File: src/rtl/nbit_addsub_seq.sv
// Iterative N-bit adder/subtractor. It processes CHUNK bits per cycle, starting
// with the least-significant chunk, and keeps the inter-chunk carry in a register.
// Handshake: a transfer happens on a rising edge where valid and ready are both 1.
// The producer holds its data until then, and ready does not depend on valid.
module nbit_addsub_seq #(
    parameter int N     = 32,
    parameter int CHUNK = 8
) (
    input  logic         clk,
    input  logic         rst,
    input  logic         in_valid,
    output logic         in_ready,
    input  logic [N-1:0] a,
    input  logic [N-1:0] b,
    input  logic         c_in,
    input  logic         op,
    output logic         out_valid,
    input  logic         out_ready,
    output logic [N-1:0] sum,
    output logic         c_out,
    output logic         ovf,
    output logic         zero
);

    localparam int NCHUNK = N / CHUNK;
    localparam int CNT_W  = (NCHUNK > 1) ? $clog2(NCHUNK) : 1;

    typedef enum logic [1:0] {
        IDLE = 2'd0,
        CALC = 2'd1,
        DONE = 2'd2
    } state_t;

    // The state register is kept as a named signal so checkers can observe the FSM.
    state_t state;
    state_t state_next;

    logic [N-1:0]     a_q;
    logic [N-1:0]     b_q;        // effective operand: b for add, ~b for subtract
    logic             op_q;
    logic             carry_q;
    logic [CNT_W-1:0] cnt;

    logic             accept;
    logic             last_chunk;
    logic [CHUNK-1:0] a_chunk;
    logic [CHUNK-1:0] b_chunk;
    logic [CHUNK:0]   chunk_res;
    logic [N-1:0]     sum_next;

    // One chunk of the ripple: select the current slice, add it, and merge it into the result.
    always_comb begin
        accept     = in_valid && (state == IDLE);
        last_chunk = (cnt == CNT_W'(NCHUNK - 1));
        a_chunk    = a_q[int'(cnt) * CHUNK +: CHUNK];
        b_chunk    = b_q[int'(cnt) * CHUNK +: CHUNK];
        chunk_res  = {1'b0, a_chunk} + {1'b0, b_chunk} + {{CHUNK{1'b0}}, carry_q};
        sum_next   = sum;
        sum_next[int'(cnt) * CHUNK +: CHUNK] = chunk_res[CHUNK-1:0];
    end

    // FSM state register. Reset wins over everything else.
    always_ff @(posedge clk) begin
        if (rst) begin
            state <= IDLE;
        end else begin
            state <= state_next;
        end
    end

    // FSM next state and handshake outputs.
    always_comb begin
        state_next = state;
        in_ready   = 1'b0;
        out_valid  = 1'b0;
        case (state)
            IDLE: begin
                in_ready = 1'b1;
                if (in_valid) begin
                    state_next = CALC;
                end
            end
            CALC: begin
                if (last_chunk) begin
                    state_next = DONE;
                end
            end
            DONE: begin
                out_valid = 1'b1;
                if (out_ready) begin
                    state_next = IDLE;
                end
            end
            default: state_next = IDLE;
        endcase
    end

    // Datapath: latch operands on accept, then build the result one chunk per CALC cycle.
    always_ff @(posedge clk) begin
        if (rst) begin
            a_q     <= '0;
            b_q     <= '0;
            op_q    <= 1'b0;
            carry_q <= 1'b0;
            cnt     <= '0;
            sum     <= '0;
            c_out   <= 1'b0;
            ovf     <= 1'b0;
            zero    <= 1'b0;
        end else if (accept) begin
            a_q     <= a;
            b_q     <= op ? ~b : b;
            op_q    <= op;
            carry_q <= c_in;
            cnt     <= '0;
        end else if (state == CALC) begin
            sum     <= sum_next;
            carry_q <= chunk_res[CHUNK];
            cnt     <= cnt + 1'b1;
            if (last_chunk) begin
                // A subtract reports a borrow, which is the inverted final carry.
                c_out <= chunk_res[CHUNK] ^ op_q;
                // b_q is already inverted for subtract, so one rule covers both ops:
                // the operands have the same sign and the result sign differs from it.
                ovf   <= (a_q[N-1] == b_q[N-1]) && (sum_next[N-1] != a_q[N-1]);
                zero  <= (sum_next == '0);
            end
        end
    end

endmodule

File: config.mk
export PLATFORM = asap7
export DESIGN_NAME = nbit_addsub_seq
export DESIGN_NICKNAME = d
export VERILOG_FILES = /design/src/rtl/nbit_addsub_seq.sv
export SDC_FILE = /design/constraint.sdc
export NUM_CORES = 1
export LEC_CHECK = 0
export BUFFER_PORTS_ARGS = -buffer_cell BUFx2_ASAP7_75t_R
export CORE_UTILIZATION = 25
export CORNER = BC
export CTS_CLUSTER_SIZE = 30
export DETAILED_ROUTE_END_ITERATION = 16
export SETUP_SLACK_MARGIN = 40.0
export SLEW_MARGIN = 20
export SYNTH_ARGS = -nofsm -noshare
export SYNTH_HDL_FRONTEND = slang
export SYNTH_SLANG_ARGS = --single-unit
export TNS_END_PERCENT = 10
File: constraint.sdc
# times in ps, capacitances in fF
create_clock -name clk -period 1406 [get_ports clk]
set_input_delay 281.2 -clock clk [delete_from_list [all_inputs] [get_ports clk]]
set_output_delay 281.2 -clock clk [all_outputs]
set_load 3 [all_outputs]
==> results of run 1 <==
[path summary, 6_finish.rpt]
| path | endpoint | depth (start not counted) | start |
|---|---|---|---|
| max reg2reg | zero | 13 | cnt[0] |
| min reg2reg | sum[25] | 1 | sum[25] |
| max | zero | 13 | cnt[0] |
| min | sum[25] | 1 | sum[25] |
[Yosys cell counts (all sizes together)]
cell    count
AND2       35
AND3        8
AND4        5
AND5        6
AO21       41
AO211      15
AO22        3
AO221       5
AO31        2
AO32        3
AO33        1
AOI21       7
AOI211      9
AOI22       5
BUF        53
DFFHQN    105
FA          2
INV        71
MAJ         2
NAND2      93
NAND3       1
NOR2       17
NOR3        1
OA21        6
OA211     114
OA22        2
OAI21       7
OAI22       2
OR2        15
OR3         8
OR4         4
XNOR2      22
XOR2       19
[per-layer routing]
| metal | part of all wire, % | GRT usage (%) | routed length, µm |
|---|---|---|---|
| M3 | 45 | 10.48 | 946 |
| M4 | 8.1 | 2.148 | 171 |
| M6 | 0 | 0 | 0 |
| M5 | 5.4 | 2.153 | 113 |
| M2 | 41 | 13.44 | 872 |
| M7 | 0 | 0 | 0 |
[per-stage QoR]
step	hold slack (ps)	total power, mW	cell area, µm²	worst slack (ps)	std cells
global placement	38.33	0.2174	98.30	861.0	884
global route	40.61	0.2961	100.4	835.5	899
floorplan	35.12	0.2037	90.70	919.1	689
detailed placement	37.73	0.2175	98.30	852.8	884
finish	37.43	0.2878	100.4	859.6	899
CTS	38.01	0.2890	100.4	855.0	899
[flip-flops by register name (all words and copies together), names as in the netlist]
name,count
sum,32
ovf,1
cnt,2
state,2
op_q,1
c_out,1
carry_q,1
a_q,32
zero,1
b_q,32
[layout make-up]
| cell class | instances | area (µm²) | area share, % |
|---|---|---|---|
| Timing Repair Buffer | 108 | 7.902 | 7.872 |
| Sequential cell | 105 | 30.63 | 30.52 |
| Multi-Input combinational cell | 460 | 52.50 | 52.30 |
| Tap cell | 140 | 4.082 | 4.067 |
| Clock buffer | 15 | 2.085 | 2.077 |
| Inverter | 71 | 3.178 | 3.166 |
[power by group through the flow]
stage / combinational, mW / sequential, mW / clock, mW
finish: 0.0835 / 0.130 / 0.0747
global placement: 0.0834 / 0.134 / 0
CTS: 0.0837 / 0.130 / 0.0756
global route: 0.0875 / 0.130 / 0.0785
floorplan: 0.0719 / 0.132 / 0
detailed placement: 0.0835 / 0.134 / 0
[worst max-delay path, stage by stage, from the launching register on]
cell	delay (ps)
DFFHQNx1	113
INVx2	63
OA211x2	55
AO21x1	21
FAx1	37
INVx1	18
FAx1	62
AND3x1	27
AND5x1	30
AND2x2	15
OA211x2	19
AND5x1	29
AND5x1	31
AO21x2	15
[cell usage in the layout (no fill, tap or decap), types with 17 or more instances in the layout]
cell      instances
XNOR2x2          22
DFFHQNx1        104
NOR2x1           17
AO21x1           40
XOR2x2           19
OA211x2         114
NAND2x1          92
AND2x2           31
INVx1            68
BUFx2           108
[cell families (layout without fill, tap and decap cells)]
kind of cell               Yosys count  count (layout)  share of synthesized area, %
and+or+nand+nor                    193             193                         19.37
AOI/OAI and AO/OA                  222             222                         30.46
adders and majority gates            4               4                        0.7394
DFF                                105             105                         33.76
xor gates and xnor gates            41              41                         7.250
buffers and inverters              124             194                         8.423
==> results.py, run 1 <==
metrics = {
    "clock_network": {
        "clockBufferDepth": 2,
        "cts_resized": 0,
        "cts_setup_buffers": 0,
        "clock_latency_ps": 51,
        "clock_sinks": 105,
        "cts_tree": "done",
        "cts_max_level": 3,
        "clk_pin_slew_worst_paths_ps": 22,
        "numCtsBuffers": 9,
        "cts_root_buf": "BUFx4",
        "postCtsHoldBufs": 0,
    },
    "setup_path": {
        "worstSetupPathType": "register to register",
        "cp-start-kind": "register",
        "required_ps": 1449,
        "r2r_slack_ps": 860,
        "cp_max_fo": 32,
        "cp.arrival_ps": 589,
        "end_kind": "register",
    },
    "cells_and_area": {
        "syn2layout_area_growth_pct": 10.67,
        "finalCoreUtilization_pct": 27.94,
        "drive_gt1_share_pct": 47.83,
        "antenna_cells": 0,
        "nFillCells": 1628,
        "fin_nets": 827,
    },
    "synthesis": {
        "synth_cells": 689,
        "yosysSeqAreaShare_pct": 33.76,
        "avgSynthCellArea_um2": 0.1316,
        "yosysWarningCount": 1,
        "yosysTopAreaCell": "DFFHQNx1",
        "synth-seq-cells": 105,
        "synthDistinctLibCells": 42,
        "synth_area_um2": 90.70,
        "synth_area_leaders": "DFFHQNx1 (34%), OA211x2 (15%), NAND2x1 (9.0%), XNOR2x2 (3.9%), AO21x1 (3.9%)",
        "synth_top_area_share_pct": 33.76,
        "synth_nets": 761,
    },
    "sta": {
        "setup_viol": 0,
        "skew_ps": 3.684,
        "fmax_mhz": 1830,
        "tightest_slew_ps": 240.2,
        "period_minus_slack_ps": 546.4,
        "slew-limit-headroom_pct": 24.94,
        "tns_ps": 0,
        "slew_viol_final": 0,
        "rsz0062_at_grt": "no",
        "fin_crit_sh_pct": 38.86,
        "hold_viol_final": 0,
    },
    "pwr": {
        "sequentialPowerShare_pct": 45.0,
        "clkPwrFrac_pct": 26.0,
        "p_leak_nw": 65.66,
        "switching_share_pct": 29.28,
        "p_per_area_nw_per_um2": 2867,
        "peakVddDrop_v": 0.0007081,
        "p_int_mw": 0.2035,
        "p_switching_mw": 0.08426,
        "pwr-share-comb_pct": 29.0,
    },
    "drt": {
        "drt_iter0_drc": 255,
        "routedWlPerCell_um": 2.340,
        "routed_wl_um": 2104,
        "vias": 6299,
        "detail-route-antenna-nets": 0,
        "dr.pass1.iters": 4,
        "drc_errors": 0,
        "avgViaCountPerCell": 7.007,
    },
    "global_route": {
        "grt_start_max_net_pins": 64,
        "grt_usage_pct": 5.744,
        "grt_first_pass_wirelength_um": 3150,
        "grt_pass1_vias": 5809,
        "grt-ovfl-total": 0,
    },
    "placed_design": {
        "io_buffers": 106,
        "routabilityCongestion": 0.5458,
        "dpl.hpwl_um": 1605,
    },
    "die": {
        "io_pins": 107,
        "core_region_area_um2": 359.3,
        "die_w_um": 21.05,
        "die_h_um": 21.05,
        "rows": 70,
        "start_util_pct": 25.25,
        "die-area_um2": 443.0,
    },
    "outcome": {
        "status": "finished, final reports clean",
    },
    "job": {
        "drv_cap": 0,
    },
    "min_path": {
        "worstHoldPathType": "register to register",
    },
}
(Power assumes the default switching activity.)
==> run 2: changes to the inputs <==
--- a/config.mk
+++ b/config.mk
@@ -5,6 +5,7 @@
 export SDC_FILE = /design/constraint.sdc
 export NUM_CORES = 1
 export LEC_CHECK = 0
+export ABC_AREA = 1
 export BUFFER_PORTS_ARGS = -buffer_cell BUFx2_ASAP7_75t_R
 export CORE_UTILIZATION = 25
 export CORNER = BC
==> constraint.sdc (replaced) <==
# times in ps, capacitances in fF
create_clock -name clk -period 570 [get_ports clk]
set_input_delay 114 -clock clk [delete_from_list [all_inputs] [get_ports clk]]
set_output_delay 114 -clock clk [all_outputs]
set_load 3 [all_outputs]
==> run 2 against run 1 <==
Effect of this change: count of clock-buffer cells in the layout shrank 3; area after synthesis is 2.0% higher; critical path depth rose by 8; largest cell class unchanged.
==> results.py, run 2 <==
metrics = {
    "outcome": {
        "status": "finished, final reports clean",
    },
    "min_path": {
        "hold_depth": 2,
        "worstHoldPathType": "register to register",
        "hold-path-endpoint": "sum[11]",
        "hp-start": "sum[11]",
    },
    "pwr": {
        "switching_share_pct": 32.15,
        "p_per_area_nw_per_um2": 7298,
        "pwr-share-comb_pct": 27.7,
        "sequentialPowerShare_pct": 43.0,
        "clkPwrFrac_pct": 29.3,
        "p_switching_mw": 0.2410,
        "p_leak_nw": 61.98,
        "p_int_mw": 0.5086,
        "peakVddDrop_v": 0.002324,
    },
    "cells_and_area": {
        "final_cell_mix": "INVx1 (128), BUFx2 (106), DFFHQNx1 (105), NOR2x1 (88), AO22x1 (68)",
        "final_common_cell": "INVx1",
        "fin_nets": 890,
        "syn2layout_area_growth_pct": 11.07,
        "antenna_cells": 0,
        "top_regs": "a_q (32), b_q (32), sum (32)",
        "drive_gt1_share_pct": 28.43,
    },
    "clock_network": {
        "cts_resized": 0,
        "clockBufferDepth": 2,
        "cts_root_buf": "BUFx4",
        "postCtsHoldBufs": 0,
        "cts_tree": "done",
        "cts_setup_buffers": 0,
        "numCtsBuffers": 9,
        "clock_latency_ps": 53,
        "cts_max_level": 3,
        "clock_sinks": 105,
        "clk_pin_slew_worst_paths_ps": 25,
    },
    "synthesis": {
        "synth-seq-cells": 105,
        "synthArstFlopShare_pct": 0,
        "synth_nets": 810,
        "synthDistinctLibCells": 39,
        "yosysWarningCount": 1,
        "synth_most_common_cell": "INVx1",
        "avgSynthCellArea_um2": 0.1253,
        "yosysSeqAreaShare_pct": 33.11,
        "yosysTopAreaCell": "DFFHQNx1",
        "synth_area_um2": 92.48,
        "synth_top_area_share_pct": 33.11,
        "synth_commonest_cells": "INVx1 (128), DFFHQNx1 (105), NOR2x1 (88), AO22x1 (68), NAND2x1 (53)",
        "synth_flop_cell": "DFFHQNx1",
        "synth_cells": 738,
        "synth_area_leaders": "DFFHQNx1 (33%), AO22x1 (9.6%), NOR2x1 (8.3%), XOR2x2 (6.8%), AOI21x1 (6.4%)",
    },
    "die": {
        "die-area_um2": 450.8,
        "rows": 70,
        "die_h_um": 21.23,
        "start_util_pct": 25.53,
        "io_pins": 107,
        "die_w_um": 21.23,
        "core_region_area_um2": 362.3,
    },
    "sta": {
        "slew_viol_final": 0,
        "hold_viol_final": 0,
        "tightest_slew_ps": 158.6,
        "hold_slack_ps": 45.83,
        "fmax_mhz": 2097,
        "slew-limit-headroom_pct": 50.44,
        "tns_ps": 0,
        "skew_ps": 4.750,
        "period_minus_slack_ps": 476.9,
        "setup_viol": 0,
        "fin_crit_sh_pct": 83.67,
        "rsz0062_at_grt": "no",
    },
    "drt": {
        "vias": 6162,
        "routed_wl_um": 2093,
        "drt_iter0_drc": 217,
        "avgViaCountPerCell": 6.399,
        "routedWlPerCell_um": 2.173,
        "drc_errors": 0,
        "dr.pass1.iters": 4,
        "detail-route-antenna-nets": 0,
    },
    "global_route": {
        "grt_start_max_net_pins": 67,
        "grt_first_pass_wirelength_um": 3206,
        "grt_usage_pct": 5.713,
        "grt-ovfl-total": 0,
        "grt_pass1_vias": 5849,
    },
    "setup_path": {
        "cp_max_fo": 37,
        "worst_r2r_endpoint": "zero",
        "end_kind": "register",
        "cp-startpoint": "cnt[0]",
        "cp-start-kind": "register",
        "worstSetupPathType": "register to register",
        "worstRegToRegCells": 21,
        "worstReg2RegStart": "cnt[0]",
        "required_ps": 619,
        "r2r_slack_ps": 93,
        "cp.arrival_ps": 526,
    },
    "job": {
        "drv_cap": 0,
    },
    "placed_design": {
        "routabilityCongestion": 0.5569,
        "dpl.hpwl_um": 1638,
        "io_buffers": 106,
    },
}
-- run 2: cell families after synthesis --
| family | after synthesis | synth area share [%] |
|---|---|---|
| adders and majority gates | 2 | 0.4414 |
| AOI/OAI and AO/OA | 232 | 29.29 |
| and+or+nand+nor | 181 | 18.05 |
| DFF | 105 | 33.11 |
| buffers and inverters | 176 | 11.82 |
| xor gates and xnor gates | 42 | 7.284 |
-- run 2: final cells by class --
type	instances	area, µm²
timing repair buffer	112	8.252
sequential	105	30.62
multi-input combinational	457	50.93
fill	1669	259.6
clock buffer	12	2.231
tap	140	4.082
clock inverter	4	0.6124
inverter	133	5.992
-- run 2: worst max path at each step --
stage               endpoint  slack, ps
global placement        zero         82
global route            zero         61
detailed placement      zero         79
CTS                     zero         83
finish                  zero         93
floorplan               zero        135
-- run 2: metrics by stage --
step / power [mW] / instances / utilization (%) / area, µm² / setup slack (ps)
after floorplan: 0.5122 / 738 / - / 92.48 / 135.5
after global routing: 0.7719 / 963 / 28.35 / 102.7 / 61.29
final: 0.7497 / 963 / 28.35 / 102.7 / 93.05
after detailed placement: 0.5422 / 947 / 27.57 / 99.87 / 78.67
after CTS: 0.7537 / 963 / 28.35 / 102.7 / 82.80
after global placement: 0.5418 / 947 / 27.57 / 99.87 / 81.61
-- run 2: routing by layer --
| layer | track usage, % | wire (µm) | vias up | share of wire (%) |
|---|---|---|---|---|
| M1 | - | - | 2530 | - |
| M2 | 13.23 | 899 | 3294 | 43 |
| M3 | 10.04 | 905 | 265 | 43 |
| M4 | 2.316 | 159 | 73 | 7.6 |
| M5 | 2.608 | 129 | 0 | 6.2 |
| M6 | 0 | 0 | 0 | 0 |
| M7 | 0 | 0 | - | 0 |
-- run 2: power by group through the flow --
| stage | logic, mW | registers (mW) | clock network, mW |
|---|---|---|---|
| global placement | 0.208 | 0.334 | 0 |
| CTS | 0.209 | 0.323 | 0.222 |
| floorplan | 0.181 | 0.331 | 0 |
| finish | 0.207 | 0.322 | 0.220 |
| global route | 0.219 | 0.324 | 0.229 |
| detailed placement | 0.209 | 0.334 | 0 |
-- run 2: critical path, cell delays in order, from the launching register on --
cell and delay (ps):
DFFHQNx1 46, BUFx3 36, NAND2x1 62, INVx2 33, AO221x1 33, FAx1 19
INVx1 17, FAx1 54, INVx1 23, OAI21x1 13, NAND2x1 15, NOR2x1 11
NAND3x1 12, AOI21x1 9, NAND2x1 11, NOR2x1 10, NAND2x1 12, NOR2x1 10
NAND3x1 13, NOR2x1 10, NAND2x1 9, AOI21x1 7
==> run 3: changes to the inputs <==
==> constraint.sdc (replaced) <==
# times in ps, capacitances in fF
create_clock -name clk -period 440 [get_ports clk]
set_input_delay 88 -clock clk [delete_from_list [all_inputs] [get_ports clk]]
set_output_delay 88 -clock clk [all_outputs]
set_load 3 [all_outputs]
==> run 3 against run 2 <==
Effect of this change: clock power up 2%; critical path type unchanged; wire length down 0.91%; global-route usage down 0.081 points; setup slack worse by 33 ps; total power up 22%; combinational power up 31%; count of clock-buffer cells in the layout unchanged; worst hold slack worse by 0.59 ps; highest routed layer unchanged; die area unchanged; sequential cell count unchanged; non-clock buffer count up 9; cell area about the same.
==> results.py, run 3 (synthesis results as in run 2) <==
metrics = {
    "setup_path": {
        "crit_chain": "NOR2x2, AO22x1, AO221x1, FAx1, INVx1, FAx1, BUFx3, INVx1, OAI21x1, NAND2x1, NOR2x1, NAND3x1, AOI21x1, NAND2x1, NOR2x1, NAND2x1, NOR2x1, NAND3x1, NOR2x1, NAND2x1, AOI21x1",
        "end_kind": "register",
        "cp.arrival_ps": 429,
        "cp-start-kind": "register",
        "crit_slowest_cell": "DFFHQNx2",
        "required_ps": 489,
        "cp_max_fo": 10,
        "worstSetupPathType": "register to register",
        "critPathMaxStageDelay_ps": 58,
    },
    "sta": {
        "setup_viol": 0,
        "skew_ps": 4.702,
        "slew_viol_final": 0,
        "hold_slack_ps": 45.24,
        "tightest_slew_ps": 142.9,
        "slew-limit-headroom_pct": 55.34,
        "period_minus_slack_ps": 379.9,
        "hold_viol_final": 0,
        "fmax_mhz": 2632,
        "tns_ps": 0,
        "rsz0062_at_grt": "no",
        "fin_crit_sh_pct": 86.35,
    },
    "drt": {
        "drc_errors": 0,
        "routedWlPerCell_um": 2.134,
        "routed_wl_um": 2074,
        "vias": 6220,
        "avgViaCountPerCell": 6.399,
        "detail-route-antenna-nets": 0,
        "drt_iter0_drc": 166,
        "dr.pass1.iters": 4,
    },
    "clock_network": {
        "clk_pin_slew_worst_paths_ps": 24,
        "clock_latency_ps": 53,
        "cts_tree": "done",
        "numCtsBuffers": 9,
        "clock_sinks": 105,
        "cts_root_buf": "BUFx4",
        "cts_max_level": 3,
        "clockBufferDepth": 2,
    },
    "die": {
        "io_pins": 107,
        "die_w_um": 21.23,
        "die_h_um": 21.23,
        "start_util_pct": 25.53,
        "die-area_um2": 450.8,
        "rows": 70,
        "core_region_area_um2": 362.3,
    },
    "cells_and_area": {
        "finalCoreUtilization_pct": 28.35,
        "nFillCells": 1709,
        "fin_nets": 899,
        "antenna_cells": 0,
        "final_common_cell": "INVx1",
        "final_cell_mix": "INVx1 (128), BUFx2 (107), DFFHQNx1 (103), NOR2x1 (87), AO22x1 (68)",
        "top_regs": "a_q (32), b_q (32), sum (32)",
        "syn2layout_area_growth_pct": 11.05,
        "drive_gt1_share_pct": 29.57,
    },
    "job": {
        "drv_cap": 0,
    },
    "placed_design": {
        "io_buffers": 106,
        "routabilityCongestion": 0.5534,
        "dpl.hpwl_um": 1653,
    },
    "global_route": {
        "grt_usage_pct": 5.632,
        "grt_most_used_layer": "M2",
        "use_m3_pct": 10.01,
        "use_m2_pct": 13.07,
        "grt_first_pass_wirelength_um": 3160,
        "grt_pass1_vias": 5732,
        "m4_usage_pct": 2.136,
        "grt-ovfl-total": 0,
        "grt_start_max_net_pins": 67,
    },
    "pwr": {
        "peakVddDrop_v": 0.002226,
        "p_leak_nw": 62.22,
        "p_per_area_nw_per_um2": 8903,
    },
    "outcome": {
        "status": "finished, final reports clean",
    },
    "min_path": {
        "worstHoldPathType": "input port to register",
    },
}
run 3: cell types whose count changed in the layout (fill, tap and decap cells not counted), moves of 2 or more:
cell,previous run,this run
BUFx3,6,14
DFFHQNx2,0,2
BUFx24,3,1
INVx5,0,2
DFFHQNx1,105,103
run 3: path summary, 6_finish.rpt:
kind	startpoint	end	slack [ps]	cells past startpoint
max	cnt[0]	zero	60	21
min	a[23]	a_q[23]	45	2
max reg2reg	cnt[0]	zero	60	21
min reg2reg	sum[29]	sum[29]	46	2
run 3: repair_timing:
item / in CTS / in global routing
pin swaps: 1 / 1
setup buffers: 1 / 3
endpoints found under the setup margin: 1 / 1
gates resized for setup: 0 / 3
hold buffers: 0 / 0
gates cloned: 0 / 0
run 3: per-stage QoR:
step / area, µm² / power (mW) / worst slack [ps] / instances
2_1_floorplan: 92.73 / 0.6636 / 20.94 / 738
3_3_place_gp: 100.4 / 0.7037 / 27.19 / 952
3_5_place_dp: 100.4 / 0.7041 / 26.27 / 952
4_1_cts: 102.4 / 0.9196 / 47.43 / 969
5_1_grt: 102.7 / 0.9434 / 40.09 / 972
6_report: 102.7 / 0.9143 / 60.08 / 972
run 3: cell type report:
cell class / count / area, µm² / share of cell area [%]
well taps: 140 / 4.082 / 3.975
flip-flops and latches: 105 / 30.65 / 29.84
clock inverters: 4 / 0.3937 / 0.3833
repair buffers: 121 / 9.054 / 8.816
multi-input cells: 457 / 50.99 / 49.64
inverters: 133 / 5.992 / 5.835
clock buffers: 12 / 1.545 / 1.505
run 3: where the power goes:
part           switching [mW]  total (mW)  internal [mW]
clock                   0.129       0.224         0.0949
sequential             0.0199       0.418          0.398
combinational           0.156       0.272          0.116
total                   0.305       0.914          0.609
run 3: per-layer routing:
layer,up-vias,routed length [µm]
M6,0,0
M5,0,131
M4,77,164
M2,3307,867
M7,-,0
M1,2548,-
M3,288,912
run 3: critical path: cells and delay by family, from the launching register on:
kind | cells | cell delay, ps
and+or+nand+nor | 11 | 135
AOI/OAI and AO/OA | 5 | 77
DFF | 1 | 58
adders and majority gates | 2 | 57
buffers and inverters | 3 | 45
